File: src/rtl/prg_loader_if.sv
// -----------------------------------------------------------------------------
// sdram_bus : request/acknowledge word bus between a loader and an SDRAM
//             controller.
//
// Signals
//   req        one-cycle request strobe (master -> slave)
//   we         1 = write, 0 = read (master -> slave)
//   address    word address, ADDR_W bits (master -> slave)
//   data_write 16-bit write data (master -> slave)
//   data_read  16-bit read data, valid with ack (slave -> master)
//   ack        one-cycle pulse completing the current request (slave -> master)
// -----------------------------------------------------------------------------
interface sdram_bus #(
   parameter int ADDR_W = 22
);
   logic              req;
   logic              we;
   logic [ADDR_W-1:0] address;
   logic [15:0]       data_write;
   logic [15:0]       data_read;
   logic              ack;

   modport master (
      output req, we, address, data_write,
      input  data_read, ack
   );

   modport slave (
      input  req, we, address, data_write,
      output data_read, ack
   );
endinterface

File: src/rtl/prg_loader.sv
// -----------------------------------------------------------------------------
// prg_loader : packs an incoming byte stream into 16-bit words and writes them
//              to consecutive SDRAM word addresses. The even byte of each pair
//              lands in the low half of the word; an odd trailing byte is
//              padded with 8'hFF in the high half.
//
// Optional feature: define PRG_LOADER_VERIFY_EN to read every word back after
// writing it and raise a sticky error flag on mismatch. Without the macro the
// read-back states do not exist and error is tied low.
//
// Ports
//   clk       sole clock, rising edge
//   reset     synchronous active-high reset
//   start     one-cycle pulse starting a load (only honoured in IDLE)
//   base      first word address, sampled on accepted start
//   len       byte count, sampled on accepted start
//   in_valid  byte stream valid
//   in_ready  byte stream ready (high only while collecting bytes)
//   in_data   byte stream data
//   ram       sdram_bus master port
//   busy      high whenever not IDLE
//   done      one-cycle pulse when the load finishes
//   error     sticky read-back mismatch flag, cleared by accepted start
// -----------------------------------------------------------------------------
module prg_loader #(
   parameter int ADDR_W = 22,
   parameter int LEN_W  = 16
) (
   input  logic              clk,
   input  logic              reset,
   input  logic              start,
   input  logic [ADDR_W-1:0] base,
   input  logic [LEN_W-1:0]  len,
   input  logic              in_valid,
   output logic              in_ready,
   input  logic [7:0]        in_data,
   sdram_bus.master          ram,
   output logic              busy,
   output logic              done,
   output logic              error
);

   typedef enum logic [2:0] {
      IDLE,
      LO,
      HI,
      WRITE,
      WAIT
`ifdef PRG_LOADER_VERIFY_EN
      ,
      RD,
      RWAIT
`endif
   } state_t;

   state_t            state, state_next;
   logic [ADDR_W-1:0] addr, addr_next;
   logic [LEN_W-1:0]  remaining, remaining_next;
   logic [15:0]       word, word_next;
   logic              done_q, done_next;

`ifdef PRG_LOADER_VERIFY_EN
   logic              err_q, err_next;
   assign error = err_q;
`else
   assign error = 1'b0;
`endif

   // The bus address and data are always the current word and address
   // registers; they are only meaningful while req is high, and both
   // registers clear on reset so the bus idles at zero.
   assign ram.address    = addr;
   assign ram.data_write = word;
   assign busy           = (state != IDLE);
   assign done           = done_q;

   // State and datapath registers. done is registered so that a zero-length
   // start produces its pulse on the following cycle.
   always_ff @(posedge clk) begin
      if (reset) begin
         state     <= IDLE;
         addr      <= '0;
         remaining <= '0;
         word      <= '0;
         done_q    <= 1'b0;
`ifdef PRG_LOADER_VERIFY_EN
         err_q     <= 1'b0;
`endif
      end else begin
         state     <= state_next;
         addr      <= addr_next;
         remaining <= remaining_next;
         word      <= word_next;
         done_q    <= done_next;
`ifdef PRG_LOADER_VERIFY_EN
         err_q     <= err_next;
`endif
      end
   end

   // Next-state and output decode. The word finishes either after its high
   // byte or, when the stream runs out on a low byte, with an FF pad. A
   // completed word (or its read-back) advances the address and either
   // returns for more bytes or ends the load.
   always_comb begin
      state_next     = state;
      addr_next      = addr;
      remaining_next = remaining;
      word_next      = word;
      done_next      = 1'b0;
      in_ready       = 1'b0;
      ram.req        = 1'b0;
      ram.we         = 1'b0;
`ifdef PRG_LOADER_VERIFY_EN
      err_next       = err_q;
`endif

      case (state)
         IDLE: begin
            if (start) begin
`ifdef PRG_LOADER_VERIFY_EN
               err_next = 1'b0;
`endif
               if (len == '0) begin
                  done_next = 1'b1;
               end else begin
                  state_next     = LO;
                  addr_next      = base;
                  remaining_next = len;
               end
            end
         end

         LO: begin
            in_ready = 1'b1;
            if (in_valid) begin
               word_next[7:0] = in_data;
               remaining_next = remaining - LEN_W'(1);
               if (remaining != LEN_W'(1)) begin
                  state_next = HI;
               end else begin
                  word_next[15:8] = 8'hFF;
                  state_next      = WRITE;
               end
            end
         end

         HI: begin
            in_ready = 1'b1;
            if (in_valid) begin
               word_next[15:8] = in_data;
               remaining_next  = remaining - LEN_W'(1);
               state_next      = WRITE;
            end
         end

         WRITE: begin
            ram.req    = 1'b1;
            ram.we     = 1'b1;
            state_next = WAIT;
         end

         WAIT: begin
            if (ram.ack) begin
`ifdef PRG_LOADER_VERIFY_EN
               state_next = RD;
`else
               addr_next = addr + ADDR_W'(1);
               if (remaining != '0) begin
                  state_next = LO;
               end else begin
                  done_next  = 1'b1;
                  state_next = IDLE;
               end
`endif
            end
         end

`ifdef PRG_LOADER_VERIFY_EN
         RD: begin
            ram.req    = 1'b1;
            state_next = RWAIT;
         end

         RWAIT: begin
            if (ram.ack) begin
               if (ram.data_read != word) begin
                  err_next = 1'b1;
               end
               addr_next = addr + ADDR_W'(1);
               if (remaining != '0) begin
                  state_next = LO;
               end else begin
                  done_next  = 1'b1;
                  state_next = IDLE;
               end
            end
         end
`endif

         default: begin
            state_next = IDLE;
         end
      endcase
   end

endmodule

File: src/flat_wrapper.sv
// flat-port wrapper written by rule: the top's interface ports become plain ports
module prg_loader_flat 
#(
   parameter int ADDR_W = 22,
   parameter int LEN_W  = 16
)
  (clk, reset, start, base, len, in_valid, in_ready, in_data, busy, done, error, ram_req, ram_we, ram_address, ram_data_write, ram_data_read, ram_ack);
  sdram_bus #(.ADDR_W(ADDR_W)) ram_i ();
  input  logic clk;
  input  logic reset;
  input  logic start;
  input  logic [ADDR_W-1:0] base;
  input  logic [LEN_W-1:0] len;
  input  logic in_valid;
  output logic in_ready;
  input  logic [7:0] in_data;
  output logic busy;
  output logic done;
  output logic error;
  output wire logic [$bits(ram_i.req)-1:0] ram_req;
  output wire logic [$bits(ram_i.we)-1:0] ram_we;
  output wire logic [$bits(ram_i.address)-1:0] ram_address;
  output wire logic [$bits(ram_i.data_write)-1:0] ram_data_write;
  input wire logic [$bits(ram_i.data_read)-1:0] ram_data_read;
  input wire logic [$bits(ram_i.ack)-1:0] ram_ack;
  assign ram_req = ram_i.req;
  assign ram_we = ram_i.we;
  assign ram_address = ram_i.address;
  assign ram_data_write = ram_i.data_write;
  assign ram_i.data_read = ram_data_read;
  assign ram_i.ack = ram_ack;
  prg_loader #(.ADDR_W(ADDR_W), .LEN_W(LEN_W)) u_core (.clk(clk), .reset(reset), .start(start), .base(base), .len(len), .in_valid(in_valid), .in_ready(in_ready), .in_data(in_data), .ram(ram_i), .busy(busy), .done(done), .error(error));
endmodule
File: config.mk
export PLATFORM = asap7
export DESIGN_NAME = prg_loader_flat
export DESIGN_NICKNAME = d
export VERILOG_FILES = /design/src/rtl/prg_loader_if.sv /design/src/rtl/prg_loader.sv /design/src/flat_wrapper.sv
export SDC_FILE = /design/constraint.sdc
export NUM_CORES = 1
export LEC_CHECK = 0
export BUFFER_PORTS_ARGS = -buffer_cell BUFx2_ASAP7_75t_R
export CAP_MARGIN = 20
export CORE_ASPECT_RATIO = 0.6
export CORE_MARGIN = 1.2
export CORE_UTILIZATION = 59
export CORNER = TC
export CTS_BUF_LIST = BUFx16f_ASAP7_75t_R
export DETAILED_ROUTE_END_ITERATION = 10
export PLACE_DENSITY = 0.88
export SYNTH_ARGS = -nofsm -noshare
export SYNTH_HDL_FRONTEND = slang
export SYNTH_SLANG_ARGS = --single-unit
File: constraint.sdc
# times in ps, capacitances in fF
create_clock -name clk -period 560 [get_ports clk]
set_input_delay 28 -clock clk [delete_from_list [all_inputs] [get_ports clk]]
set_output_delay 28 -clock clk [all_outputs]
set_load 2 [all_outputs]
==> qor.json, run 1 <==
{
  "total_of_warnings_raised_by_yosys": {"value": 1},
  "clock_tree.root_cell": {"value": "BUFx16f_ASAP7_75t_R"},
  "worst_setup_path_start_kind": {"value": "flip-flop"},
  "finalHoldViolCount": {"value": 0},
  "vdd_drop_max": {"value": 3.71, "unit": "mV"},
  "synth.cell_area": {"value": 53.9, "unit": "um2"},
  "initialDrtViolationCount": {"value": 125},
  "grt_use_total": {"value": 10.8, "unit": "%"},
  "count_of_pins_over_their_slew_limit": {"value": 0},
  "achievable-frequency": {"value": 2080, "unit": "MHz"},
  "run_status": {"value": "complete, no violations"},
  "critical_path_peak_fanout": {"value": 25},
  "postCtsSetupRepairBufs": {"value": 0},
  "drt_drc_violations_left": {"value": 0},
  "drv.max_cap_violation_count": {"value": 0},
  "yosys_register_bits": {"value": 58},
  "seqCellArea": {"value": 16.9, "unit": "um2"},
  "hold_path_class": {"value": "in -> reg"},
  "std_cell_rows": {"value": 26},
  "chipWidth": {"value": 14.7, "unit": "um"},
  "numCtsBuffers": {"value": 9},
  "share_of_post_route_cells_with_drive_strength_above_1": {"value": 31.6, "unit": "%"},
  "synth.net_count": {"value": 528},
  "clock_path_buffers": {"value": 2},
  "finalWorstSetupSlack": {"value": 78.2, "unit": "ps"},
  "grt_pass1_wl": {"value": 2040, "unit": "um"},
  "pin_count_of_the_biggest_net_entering_global_routing": {"value": 42},
  "drt_pass1_iterations": {"value": 4},
  "routed_wl": {"value": 1290, "unit": "um"},
  "rsz0062_at_grt": {"value": "no"},
  "cts-resized-gates": {"value": 0},
  "detailroute.via_count": {"value": 4688},
  "clock-skew-final": {"value": 3.51, "unit": "ps"},
  "syn_to_final_growth": {"value": 18.0, "unit": "%"},
  "netlist_instances": {"value": 461},
  "max-slew-margin-rel": {"value": 25.7, "unit": "%"},
  "data_arrival_time_at_the_worst_slack_endpoint": {"value": 522, "unit": "ps"},
  "syn-mean-instance-area": {"value": 0.117, "unit": "um2"},
  "top_level_ports": {"value": 111},
  "number_of_sinks_on_the_clock_net": {"value": 58},
  "worst_pin_slew": {"value": 238, "unit": "ps"},
  "critPathKind": {"value": "reg -> reg"},
  "final.min_clock_period": {"value": 482, "unit": "ps"},
  "final_cells": {"value": 586},
  "vias_in_the_first_global_route": {"value": 4314},
  "port-buffer-count": {"value": 93},
  "finalSetupViolCount": {"value": 0},
  "detail-route-antenna-nets": {"value": 0},
  "post_synthesis_cell_type_count": {"value": 34},
  "worst_hold_slack": {"value": 15.4, "unit": "ps"},
  "post_detailed_route_via_to_cell_ratio": {"value": 8.00},
  "detail_routed_net_length_per_standard_cell": {"value": 2.20, "unit": "um"},
  "num-nets-final": {"value": 597},
  "fillerInstances": {"value": 447},
  "postLayoutCellArea": {"value": 63.6, "unit": "um2"},
  "clk_transition_reported_paths": {"value": 10, "unit": "ps"},
  "grt_overflow": {"value": 0},
  "multiInputGateArea": {"value": 31.0, "unit": "um2"},
  "tritoncts_clock_tree": {"value": "done"},
  "hold_buffers": {"value": 0},
  "globalplace.congestion": {"value": 0.593},
  "critPathCaptureType": {"value": "flip-flop"},
  "cellLeakagePower": {"value": 0.0540, "unit": "uW"},
  "setup_tns": {"value": 0, "unit": "ps"},
  "clk-insertion-delay-late": {"value": 47, "unit": "ps"},
  "dpl.cell_count": {"value": 571},
  "fp.dieH": {"value": 9.81, "unit": "um"},
  "timing.final.crit_share": {"value": 86.0, "unit": "%"},
  "power-per-cell-area": {"value": 13100, "unit": "nW/um2"},
  "effective_utilization_at_floorplan": {"value": 62.7, "unit": "%"},
  "data_required_critical_path": {"value": 600, "unit": "ps"},
  "core-area": {"value": 86.1, "unit": "um2"},
  "worst_slack_at_placement": {"value": 94.0, "unit": "ps"},
  "placed_area": {"value": 59.6, "unit": "um2"},
  "dieArea": {"value": 145, "unit": "um2"},
  "total_half_perimeter_wirelength_after_legalization_and_detailed_placement": {"value": 917, "unit": "um"},
  "htree_levels": {"value": 3},
  "n_antenna_cell": {"value": 0},
  "synth.yosys.seq_area_share": {"value": 31.4, "unit": "%"}
}
==> Yosys cell counts <==
library cell | count | share of area [%]
OR2x2_ASAP7_75t_R | 10 | 1.6
DFFHQNx1_ASAP7_75t_R | 58 | 31
AND2x4_ASAP7_75t_R | 1 | 0.27
TIELOx1_ASAP7_75t_R | 1 | 0.081
XOR2x2_ASAP7_75t_R | 1 | 0.30
NAND2x1_ASAP7_75t_R | 12 | 1.9
OR5x1_ASAP7_75t_R | 4 | 0.86
AND3x1_ASAP7_75t_R | 23 | 3.7
INVx2_ASAP7_75t_R | 1 | 0.11
AO21x1_ASAP7_75t_R | 37 | 6.0
AO221x1_ASAP7_75t_R | 2 | 0.54
AOI221x1_ASAP7_75t_R | 7 | 2.6
AO32x1_ASAP7_75t_R | 25 | 5.4
AND4x2_ASAP7_75t_R | 1 | 0.22
OR3x1_ASAP7_75t_R | 31 | 5.0
NOR3x1_ASAP7_75t_R | 2 | 0.59
AND4x1_ASAP7_75t_R | 10 | 1.9
BUFx2_ASAP7_75t_R | 31 | 4.2
INVx1_ASAP7_75t_R | 71 | 5.8
NAND3x1_ASAP7_75t_R | 1 | 0.30
AOI21x1_ASAP7_75t_R | 16 | 3.5
OAI21x1_ASAP7_75t_R | 8 | 1.7
OR3x2_ASAP7_75t_R | 1 | 0.19
OA21x2_ASAP7_75t_R | 12 | 2.3
AND2x2_ASAP7_75t_R | 10 | 1.6
OR4x1_ASAP7_75t_R | 12 | 2.3
AO33x2_ASAP7_75t_R | 1 | 0.27
BUFx3_ASAP7_75t_R | 7 | 1.1
OAI22x1_ASAP7_75t_R | 6 | 1.6
AO22x1_ASAP7_75t_R | 3 | 0.73
NOR2x1_ASAP7_75t_R | 26 | 4.2
OA211x2_ASAP7_75t_R | 20 | 4.3
AOI211x1_ASAP7_75t_R | 9 | 2.9
OA31x2_ASAP7_75t_R | 1 | 0.41
==> stage by stage <==
step	util, %	power, uW
after floorplan	-	562
after global placement	69.3	615
after detailed placement	69.3	621
after CTS	74.0	829
after global routing	74.0	858
final	74.0	833
==> routing by layer <==
metal	GRT usage, %	up-vias	routed length [um]
M1	-	1784	-
M2	24.9	2420	467
M3	19.6	424	583
M4	4.97	60	192
M5	3.50	0	47
M6	0	0	0
M7	0	-	0
==> power by group <==
group	internal, uW	total [uW]	switching (uW)
Combinational	174	375	201
Sequential	201	250	49.5
Clock	147	207	59.8
Total	522	833	311
==> sequential cells by signal (all words and copies together) (netlist names) <==
name and cells:
u_core.state 3, u_core.ram.data_write 16, u_core.remaining 16, u_core.done 1, u_core.ram.address 22
==> cell type report <==
cell class | instances | area share (%)
tie | 1 | 0.0687
inverter | 72 | 4.97
clock buffer | 12 | 6.05
clock inverter | 3 | 0.252
timing repair buffer | 96 | 11.1
tap | 52 | 2.38
sequential | 58 | 26.6
multi-input combinational | 292 | 48.6
==> cells in the final DEF, fill, tap and decap left out, types with 2 or more instances in the layout <==
cell type and n:
AOI221x1_ASAP7_75t_R 7, NAND2x1_ASAP7_75t_R 12, OA21x2_ASAP7_75t_R 12, OR3x1_ASAP7_75t_R 31, AND4x1_ASAP7_75t_R 10, NOR3x1_ASAP7_75t_R 2
INVx1_ASAP7_75t_R 72, INVx2_ASAP7_75t_R 3, BUFx2_ASAP7_75t_R 93, AO221x1_ASAP7_75t_R 2, NOR2x1_ASAP7_75t_R 26, BUFx16f_ASAP7_75t_R 12
AND2x2_ASAP7_75t_R 10, AO32x1_ASAP7_75t_R 25, OR2x2_ASAP7_75t_R 10, OAI22x1_ASAP7_75t_R 6, OR5x1_ASAP7_75t_R 4, DFFHQNx1_ASAP7_75t_R 58
OR4x1_ASAP7_75t_R 12, AND3x1_ASAP7_75t_R 23, OAI21x1_ASAP7_75t_R 8, AO22x1_ASAP7_75t_R 3, BUFx3_ASAP7_75t_R 3, AO21x1_ASAP7_75t_R 37
AOI21x1_ASAP7_75t_R 16, AOI211x1_ASAP7_75t_R 9, OA211x2_ASAP7_75t_R 20
==> worst paths after layout <==
path	startpoint	cells after the start	to	slack, ps
worst max-delay path	u_core.state[2]	6	u_core.ram.address[16]	78
worst min-delay path	in_data[6]	2	u_core.ram.data_write[6]	15
worst max register to register	u_core.state[2]	6	u_core.ram.address[16]	78
worst min register to register	u_core.ram.data_write[11]	1	u_core.ram.data_write[11]	59
==> critical path, stage by stage (launching register included) <==
cell and delay (ps):
DFFHQNx1_ASAP7_75t_R 96, AND3x1_ASAP7_75t_R 92, INVx2_ASAP7_75t_R 54, OR2x2_ASAP7_75t_R 44
OAI21x1_ASAP7_75t_R 89, AOI21x1_ASAP7_75t_R 45, OA211x2_ASAP7_75t_R 44
==> cell families (layout without fill, tap and decap cells) <==
logic type / after synthesis / count (layout) / share of synthesized area (%)
buffers and inverters: 110 / 183 / 11.2
other: 1 / 1 / 0.0811
xor gates and xnor gates: 1 / 1 / 0.297
DFF: 58 / 58 / 31.4
AOI/OAI and AO/OA: 147 / 147 / 32.3
and+or+nand+nor: 144 / 144 / 24.8
Power figures use the tool's default switching activity.
==> inputs of run 2 (changes only) <==
CORE_MARGIN = 2   (was 1.2)
clock period = 555 ps   (was 560 ps; I/O delays follow)
==> run 2 against run 1 <==
  * Routed wire length up 5.4%
  * Sequential power is essentially flat
  * Clock skew about the same
  * Hold slack got worse by 2.0 ps
  * First-iteration DRC count is 52% higher
==> qor.json, run 2 (synthesis gave the netlist of run 1 again) <==
{
  "run_status": {"value": "complete, no violations", "change": "unchanged"},
  "numCtsBuffers": {"value": 9, "change": "unchanged"},
  "number_of_sinks_on_the_clock_net": {"value": 58, "change": "unchanged"},
  "fp.dieH": {"value": 11.4, "unit": "um", "change": "was 9.81 um"},
  "cts-resized-gates": {"value": 0, "change": "unchanged"},
  "power-per-cell-area": {"value": 12800, "unit": "nW/um2", "change": "was 13100 nW/um2"},
  "data_arrival_time_at_the_worst_slack_endpoint": {"value": 450, "unit": "ps", "change": "was 522 ps"},
  "port-buffer-count": {"value": 93, "change": "unchanged"},
  "clk_transition_reported_paths": {"value": 10, "unit": "ps", "change": "about the same"},
  "detail-route-antenna-nets": {"value": 0, "change": "unchanged"},
  "timing.rr.end": {"value": "u_core.ram.address[16]", "change": "unchanged"},
  "critPathKind": {"value": "reg -> reg", "change": "unchanged"},
  "syn_to_final_growth": {"value": 16.6, "unit": "%", "change": "was 18.0%"},
  "total_half_perimeter_wirelength_after_legalization_and_detailed_placement": {"value": 1000, "unit": "um", "change": "was 917 um"},
  "grt_pass1_wl": {"value": 2120, "unit": "um", "change": "was 2040 um"},
  "clk-insertion-delay-late": {"value": 46, "unit": "ps", "change": "was 47 ps"},
  "layout.cells.most_common_list": {"value": "93 x BUFx2_ASAP7_75t_R, 74 x INVx1_ASAP7_75t_R, 58 x DFFHQNx1_ASAP7_75t_R", "change": "was 93 x BUFx2_ASAP7_75t_R, 72 x INVx1_ASAP7_75t_R, 58 x DFFHQNx1_ASAP7_75t_R"},
  "drv.max_cap_violation_count": {"value": 0, "change": "unchanged"},
  "core-area": {"value": 86.1, "unit": "um2", "change": "unchanged"},
  "tritoncts_clock_tree": {"value": "done", "change": "unchanged"},
  "worst_pin_slew": {"value": 240, "unit": "ps", "change": "was 238 ps"},
  "critical_path_peak_fanout": {"value": 25, "change": "unchanged"},
  "routed_wl": {"value": 1360, "unit": "um", "change": "was 1290 um"},
  "critical_path.reg2reg.startpoint": {"value": "u_core.state[2]", "change": "unchanged"},
  "drt_drc_violations_left": {"value": 0, "change": "unchanged"},
  "finalHoldViolCount": {"value": 0, "change": "unchanged"},
  "setup_tns": {"value": 0, "unit": "ps", "change": "unchanged"},
  "grt_use_total": {"value": 8.66, "unit": "%", "change": "was 10.8%"},
  "worst_path_largest_cell_delay": {"value": 97, "unit": "ps", "change": "was 96 ps"},
  "htree_levels": {"value": 3, "change": "unchanged"},
  "worst_slack_at_placement": {"value": 156, "unit": "ps", "change": "was 94.0 ps"},
  "clock-skew-final": {"value": 3.53, "unit": "ps", "change": "was 3.51 ps"},
  "grt_overflow": {"value": 0, "change": "unchanged"},
  "n_antenna_cell": {"value": 0, "change": "unchanged"},
  "detail_routed_net_length_per_standard_cell": {"value": 2.32, "unit": "um", "change": "was 2.20 um"},
  "multiInputGateArea": {"value": 31.0, "unit": "um2", "change": "unchanged"},
  "finalPower": {"value": 803, "unit": "uW", "change": "was 833 uW"},
  "clock_tree.root_cell": {"value": "BUFx16f_ASAP7_75t_R", "change": "unchanged"},
  "fillerInstances": {"value": 432, "change": "was 447"},
  "postCtsSetupRepairBufs": {"value": 0, "change": "unchanged"},
  "slowest_stage": {"value": "DFFHQNx1_ASAP7_75t_R", "change": "unchanged"},
  "hold_buffers": {"value": 0, "change": "unchanged"},
  "std_cell_rows": {"value": 26, "change": "unchanged"},
  "finalSetupViolCount": {"value": 0, "change": "unchanged"},
  "holdPathEnd": {"value": "u_core.ram.address[11]", "change": "was u_core.ram.data_write[6]"},
  "crit_chain": {"value": "AND3x1 > INVx2 > OR2x2 > OAI21x1 > AOI21x1 > OA211x2", "change": "unchanged"},
  "rsz0062_at_grt": {"value": "no", "change": "unchanged"},
  "worst_r2r_path_depth": {"value": 6, "change": "unchanged"},
  "cellLeakagePower": {"value": 0.0527, "unit": "uW", "change": "was 0.0540 uW"},
  "clock_path_buffers": {"value": 2, "change": "unchanged"},
  "final_common_cell": {"value": "BUFx2_ASAP7_75t_R", "change": "unchanged"},
  "placed_area": {"value": 59.6, "unit": "um2", "change": "unchanged"},
  "seqCellArea": {"value": 16.9, "unit": "um2", "change": "unchanged"},
  "post_detailed_route_via_to_cell_ratio": {"value": 8.05, "change": "was 8.00"},
  "largest_register_ff_count": {"value": 22, "change": "unchanged"},
  "final.min_clock_period": {"value": 411, "unit": "ps", "change": "was 482 ps"},
  "achievable-frequency": {"value": 2430, "unit": "MHz", "change": "was 2080 MHz"},
  "postLayoutCellArea": {"value": 62.9, "unit": "um2", "change": "was 63.6 um2"},
  "max-slew-margin-rel": {"value": 25.1, "unit": "%", "change": "was 25.7%"},
  "effective_utilization_at_floorplan": {"value": 62.7, "unit": "%", "change": "unchanged"},
  "critPathCaptureType": {"value": "flip-flop", "change": "unchanged"},
  "hold_path_class": {"value": "in -> reg", "change": "unchanged"},
  "num-nets-final": {"value": 597, "change": "unchanged"},
  "worstHoldPathCells": {"value": 3, "change": "was 2"},
  "finalWorstSetupSlack": {"value": 144, "unit": "ps", "change": "was 78.2 ps"},
  "final_cells": {"value": 587, "change": "was 586"},
  "share_of_post_route_cells_with_drive_strength_above_1": {"value": 31.4, "unit": "%", "change": "was 31.6%"},
  "globalplace.congestion": {"value": 0.585, "change": "was 0.593"},
  "drt_pass1_iterations": {"value": 4, "change": "unchanged"},
  "chipWidth": {"value": 16.3, "unit": "um", "change": "was 14.7 um"},
  "pin_count_of_the_biggest_net_entering_global_routing": {"value": 42, "change": "unchanged"},
  "timing.final.crit_share": {"value": 74.0, "unit": "%", "change": "was 86.0%"},
  "top_level_ports": {"value": 111, "change": "unchanged"},
  "dieArea": {"value": 186, "unit": "um2", "change": "was 145 um2"},
  "vias_in_the_first_global_route": {"value": 4220, "change": "was 4314"},
  "detailroute.via_count": {"value": 4726, "change": "was 4688"},
  "timing.hold.worst.start": {"value": "base[11]", "change": "was in_data[6]"},
  "data_required_critical_path": {"value": 594, "unit": "ps", "change": "was 600 ps"},
  "count_of_pins_over_their_slew_limit": {"value": 0, "change": "unchanged"},
  "ff_to_ff_setup_slack": {"value": 144, "unit": "ps", "change": "was 78 ps"},
  "vdd_drop_max": {"value": 3.29, "unit": "mV", "change": "was 3.71 mV"},
  "initialDrtViolationCount": {"value": 190, "change": "was 125"},
  "dpl.cell_count": {"value": 571, "change": "unchanged"},
  "worst_setup_path_start_kind": {"value": "flip-flop", "change": "unchanged"}
}
-- run 2: where the power goes --
part / internal [uW] / switching [uW]
clock: 114 / 58.0
combinational: 176 / 203
sequential: 203 / 49.6
total: 492 / 311
-- run 2: critical path: cells and delay by family, from the launching register on --
kind	cells	cell delay, ps
AND/OR/NAND/NOR	2	89
buffers and inverters	1	29
AO/OA/AOI/OAI	3	181
flip-flops	1	97
-- run 2: stage by stage --
step                      utilization [%]  hold WS, ps
after global placement               69.3         58.3
after global routing                 73.1         15.4
after floorplan                         -         41.8
after CTS                            73.1         13.4
final                                73.1         13.4
after detailed placement             69.3         58.0
-- run 2: area by class of cell --
class	instances	share of cell area, %
Multi-Input combinational cell	292	49.2
Timing Repair Buffer	96	11.2
Tap cell	52	2.41
Clock inverter	7	0.603
Sequential cell	58	26.9
Tie cell	1	0.0695
Inverter	72	5.03
Clock buffer	9	4.59
-- run 2: worst max-delay path by stage --
stage	slack, ps	end	from
after floorplan	257	u_core.ram.address[21]	u_core.ram.address[1]
after global placement	160	u_core.remaining[11]	u_core.state[2]
after detailed placement	156	u_core.remaining[11]	u_core.state[2]
after CTS	154	u_core.remaining[11]	u_core.state[2]
after global routing	135	u_core.remaining[11]	u_core.state[2]
final	144	u_core.ram.address[16]	u_core.state[2]
-- run 2: layer usage --
metal / track usage (%) / part of all wire (%) / routed length (um) / vias up
M6: 0 / 0.15 / 2 / 0
M7: 0 / 0 / 0 / -
M2: 19.2 / 34 / 460 / 2474
M4: 5.41 / 18 / 240 / 60
M5: 2.70 / 4.3 / 58 / 2
M3: 15.3 / 44 / 598 / 405
M1: - / - / - / 1785
==> inputs of run 3 (changes only) <==
CORE_UTILIZATION = 54   (was 59)
PLACE_DENSITY = 0.82   (was 0.88)
clock period = 410 ps   (was 555 ps; I/O delays follow)
==> run 3 against run 2 <==
  * Power is 37% higher
  * Utilization down 7.5 points
  * Routed wire length fell by 1.1%
  * Global-route usage shrank 0.47 points
  * Final cell count rose by 1.4%
  * Clock power increased by 38%
  * Sequential power grew 35%
  * First-iteration DRC count down 41%
  * Critical path depth stayed put
  * Flip-flop and latch count unchanged
  * Maximum frequency rose by 10%
  * Critical path type unchanged
==> qor.json, run 3 (synthesis gave the netlist of run 1 again) <==
{
  "drt_drc_violations_left": {"value": 0, "change": "unchanged"},
  "post_detailed_route_via_to_cell_ratio": {"value": 7.79, "change": "was 8.05"},
  "hold_path_class": {"value": "in -> reg", "change": "unchanged"},
  "cts-resized-gates": {"value": 0, "change": "unchanged"},
  "timing.rr.end": {"value": "u_core.remaining[11]", "change": "was u_core.ram.address[16]"},
  "tritoncts_clock_tree": {"value": "done", "change": "unchanged"},
  "top_level_ports": {"value": 111, "change": "unchanged"},
  "fillerInstances": {"value": 529, "change": "was 432"},
  "core-area": {"value": 96.8, "unit": "um2", "change": "was 86.1 um2"},
  "use_m4": {"value": 5.20, "unit": "%", "change": "was 5.41%"},
  "clock_tree.root_cell": {"value": "BUFx16f_ASAP7_75t_R", "change": "unchanged"},
  "grt_busiest_layer": {"value": "M2", "change": "unchanged"},
  "gr-usage-m2": {"value": 17.7, "unit": "%", "change": "was 19.2%"},
  "detail_routed_net_length_per_standard_cell": {"value": 2.26, "unit": "um", "change": "was 2.32 um"},
  "rsz0062_at_grt": {"value": "no", "change": "unchanged"},
  "layout.cells.most_common_list": {"value": "93 x BUFx2_ASAP7_75t_R, 71 x INVx1_ASAP7_75t_R, 58 x DFFHQNx1_ASAP7_75t_R", "change": "was 93 x BUFx2_ASAP7_75t_R, 74 x INVx1_ASAP7_75t_R, 58 x DFFHQNx1_ASAP7_75t_R"},
  "port-buffer-count": {"value": 93, "change": "unchanged"},
  "n_antenna_cell": {"value": 0, "change": "unchanged"},
  "seqCellArea": {"value": 16.9, "unit": "um2", "change": "unchanged"},
  "total_half_perimeter_wirelength_after_legalization_and_detailed_placement": {"value": 999, "unit": "um", "change": "was 1000 um"},
  "count_of_pins_over_their_slew_limit": {"value": 0, "change": "unchanged"},
  "postLayoutCellArea": {"value": 63.5, "unit": "um2", "change": "was 62.9 um2"},
  "syn_to_final_growth": {"value": 17.7, "unit": "%", "change": "was 16.6%"},
  "timing.hold.worst.start": {"value": "in_data[7]", "change": "was base[11]"},
  "data_required_critical_path": {"value": 453, "unit": "ps", "change": "was 594 ps"},
  "worst_pin_slew": {"value": 193, "unit": "ps", "change": "was 240 ps"},
  "chipWidth": {"value": 16.9, "unit": "um", "change": "was 16.3 um"},
  "grt_pass1_wl": {"value": 2120, "unit": "um", "change": "about the same"},
  "timing.final.crit_share": {"value": 90.9, "unit": "%", "change": "was 74.0%"},
  "run_status": {"value": "complete, no violations", "change": "unchanged"},
  "dieArea": {"value": 198, "unit": "um2", "change": "was 186 um2"},
  "worst_r2r_path_depth": {"value": 6, "change": "unchanged"},
  "final_common_cell": {"value": "BUFx2_ASAP7_75t_R", "change": "unchanged"},
  "critPathKind": {"value": "reg -> reg", "change": "unchanged"},
  "critical_path_peak_fanout": {"value": 16, "change": "was 25"},
  "final.min_clock_period": {"value": 373, "unit": "ps", "change": "was 411 ps"},
  "htree_levels": {"value": 3, "change": "unchanged"},
  "grt_overflow": {"value": 0, "change": "unchanged"},
  "grt_use_total": {"value": 8.20, "unit": "%", "change": "was 8.66%"},
  "achievable-frequency": {"value": 2680, "unit": "MHz", "change": "was 2430 MHz"},
  "routed_wl": {"value": 1350, "unit": "um", "change": "was 1360 um"},
  "drv.max_cap_violation_count": {"value": 0, "change": "unchanged"},
  "ff_to_ff_setup_slack": {"value": 37, "unit": "ps", "change": "was 144 ps"},
  "multiInputGateArea": {"value": 31.0, "unit": "um2", "change": "unchanged"},
  "worstHoldPathCells": {"value": 2, "change": "was 3"},
  "numCtsBuffers": {"value": 9, "change": "unchanged"},
  "detail-route-antenna-nets": {"value": 0, "change": "unchanged"},
  "max-slew-margin-rel": {"value": 39.7, "unit": "%", "change": "was 25.1%"},
  "holdPathEnd": {"value": "u_core.ram.data_write[7]", "change": "was u_core.ram.address[11]"},
  "clock_path_buffers": {"value": 2, "change": "unchanged"},
  "largest_register_ff_count": {"value": 22, "change": "unchanged"},
  "hold_buffers": {"value": 0, "change": "unchanged"},
  "finalSetupViolCount": {"value": 0, "change": "unchanged"},
  "detailroute.via_count": {"value": 4637, "change": "was 4726"},
  "clk_transition_reported_paths": {"value": 10, "unit": "ps", "change": "about the same"},
  "num-nets-final": {"value": 601, "change": "was 597"},
  "std_cell_rows": {"value": 28, "change": "was 26"},
  "vdd_drop_max": {"value": 4.99, "unit": "mV", "change": "was 3.29 mV"},
  "drt_pass1_iterations": {"value": 4, "change": "unchanged"},
  "clk-insertion-delay-late": {"value": 49, "unit": "ps", "change": "was 46 ps"},
  "initialDrtViolationCount": {"value": 112, "change": "was 190"},
  "critical_path.reg2reg.startpoint": {"value": "u_core.state[0]", "change": "was u_core.state[2]"},
  "power-per-cell-area": {"value": 17300, "unit": "nW/um2", "change": "was 12800 nW/um2"},
  "fp.dieH": {"value": 11.7, "unit": "um", "change": "was 11.4 um"},
  "worst_setup_path_start_kind": {"value": "flip-flop", "change": "unchanged"},
  "effective_utilization_at_floorplan": {"value": 55.8, "unit": "%", "change": "was 62.7%"},
  "finalWorstSetupSlack": {"value": 37.2, "unit": "ps", "change": "was 144 ps"},
  "placed_area": {"value": 60.2, "unit": "um2", "change": "was 59.6 um2"},
  "number_of_sinks_on_the_clock_net": {"value": 58, "change": "unchanged"},
  "cellLeakagePower": {"value": 0.0535, "unit": "uW", "change": "was 0.0527 uW"},
  "gr-usage-m3": {"value": 14.6, "unit": "%", "change": "was 15.3%"},
  "clock-skew-final": {"value": 5.66, "unit": "ps", "change": "was 3.53 ps"},
  "pin_count_of_the_biggest_net_entering_global_routing": {"value": 42, "change": "unchanged"},
  "postCtsSetupRepairBufs": {"value": 0, "change": "unchanged"},
  "data_arrival_time_at_the_worst_slack_endpoint": {"value": 415, "unit": "ps", "change": "was 450 ps"},
  "critPathCaptureType": {"value": "flip-flop", "change": "unchanged"},
  "finalPower": {"value": 1100, "unit": "uW", "change": "was 803 uW"},
  "setup_tns": {"value": 0, "unit": "ps", "change": "unchanged"},
  "worst_slack_at_placement": {"value": 47.2, "unit": "ps", "change": "was 156 ps"},
  "share_of_post_route_cells_with_drive_strength_above_1": {"value": 32.5, "unit": "%", "change": "was 31.4%"},
  "vias_in_the_first_global_route": {"value": 4318, "change": "was 4220"},
  "finalHoldViolCount": {"value": 0, "change": "unchanged"},
  "globalplace.congestion": {"value": 0.584, "change": "was 0.585"}
}
-- run 3: routing by layer --
layer  routed length [um]  vias up
M1                      -     1793
M4                    217       71
M7                      0        -
M3                    582      395
M5                     68        0
M2                    477     2378
M6                      0        0
-- run 3: worst max path at each step --
stage / start / endpoint / slack (ps) / cells after the start
3_5_place_dp: u_core.state[0] / u_core.remaining[11] / 47 / 6
6_report: u_core.state[0] / u_core.remaining[11] / 37 / 6
2_1_floorplan: u_core.ram.address[1] / u_core.ram.address[21] / 112 / 6
3_3_place_gp: u_core.state[0] / u_core.remaining[11] / 50 / 6
4_1_cts: u_core.state[0] / u_core.remaining[11] / 45 / 6
5_1_grt: u_core.state[0] / u_core.remaining[11] / 31 / 6
-- run 3: layout make-up --
type,instances,area share (%)
clock buffer,9,4.55
clock inverter,7,0.689
inverter,72,4.98
multi-input combinational,292,48.8
sequential,58,26.6
tap,56,2.57
tie,1,0.0689
timing repair buffer,100,11.7
-- run 3: critical path: stages (launching register included) --
cell                  delay (ps)
DFFHQNx1_ASAP7_75t_R          76
AND3x1_ASAP7_75t_R            40
INVx2_ASAP7_75t_R             27
NOR2x1_ASAP7_75t_R            24
AND4x2_ASAP7_75t_R            63
NOR2x1_ASAP7_75t_R            67
AO33x2_ASAP7_75t_R            66
-- run 3: per-stage QoR --
stage          instances  util (%)  hold WS (ps)
6_report             595      65.6          5.94
5_1_grt              595      65.6          4.88
4_1_cts              595      65.6          6.35
3_5_place_dp         579      62.2          56.3
3_3_place_gp         579      62.2          55.4
2_1_floorplan        461         -          34.5
-- run 3: report_power, final --
group	total, uW	leakage [uW]	internal [uW]	switching [uW]
logic	520	0.0354	241	279
clock network	237	0.00501	155	82.6
registers	340	0.0130	274	65.4
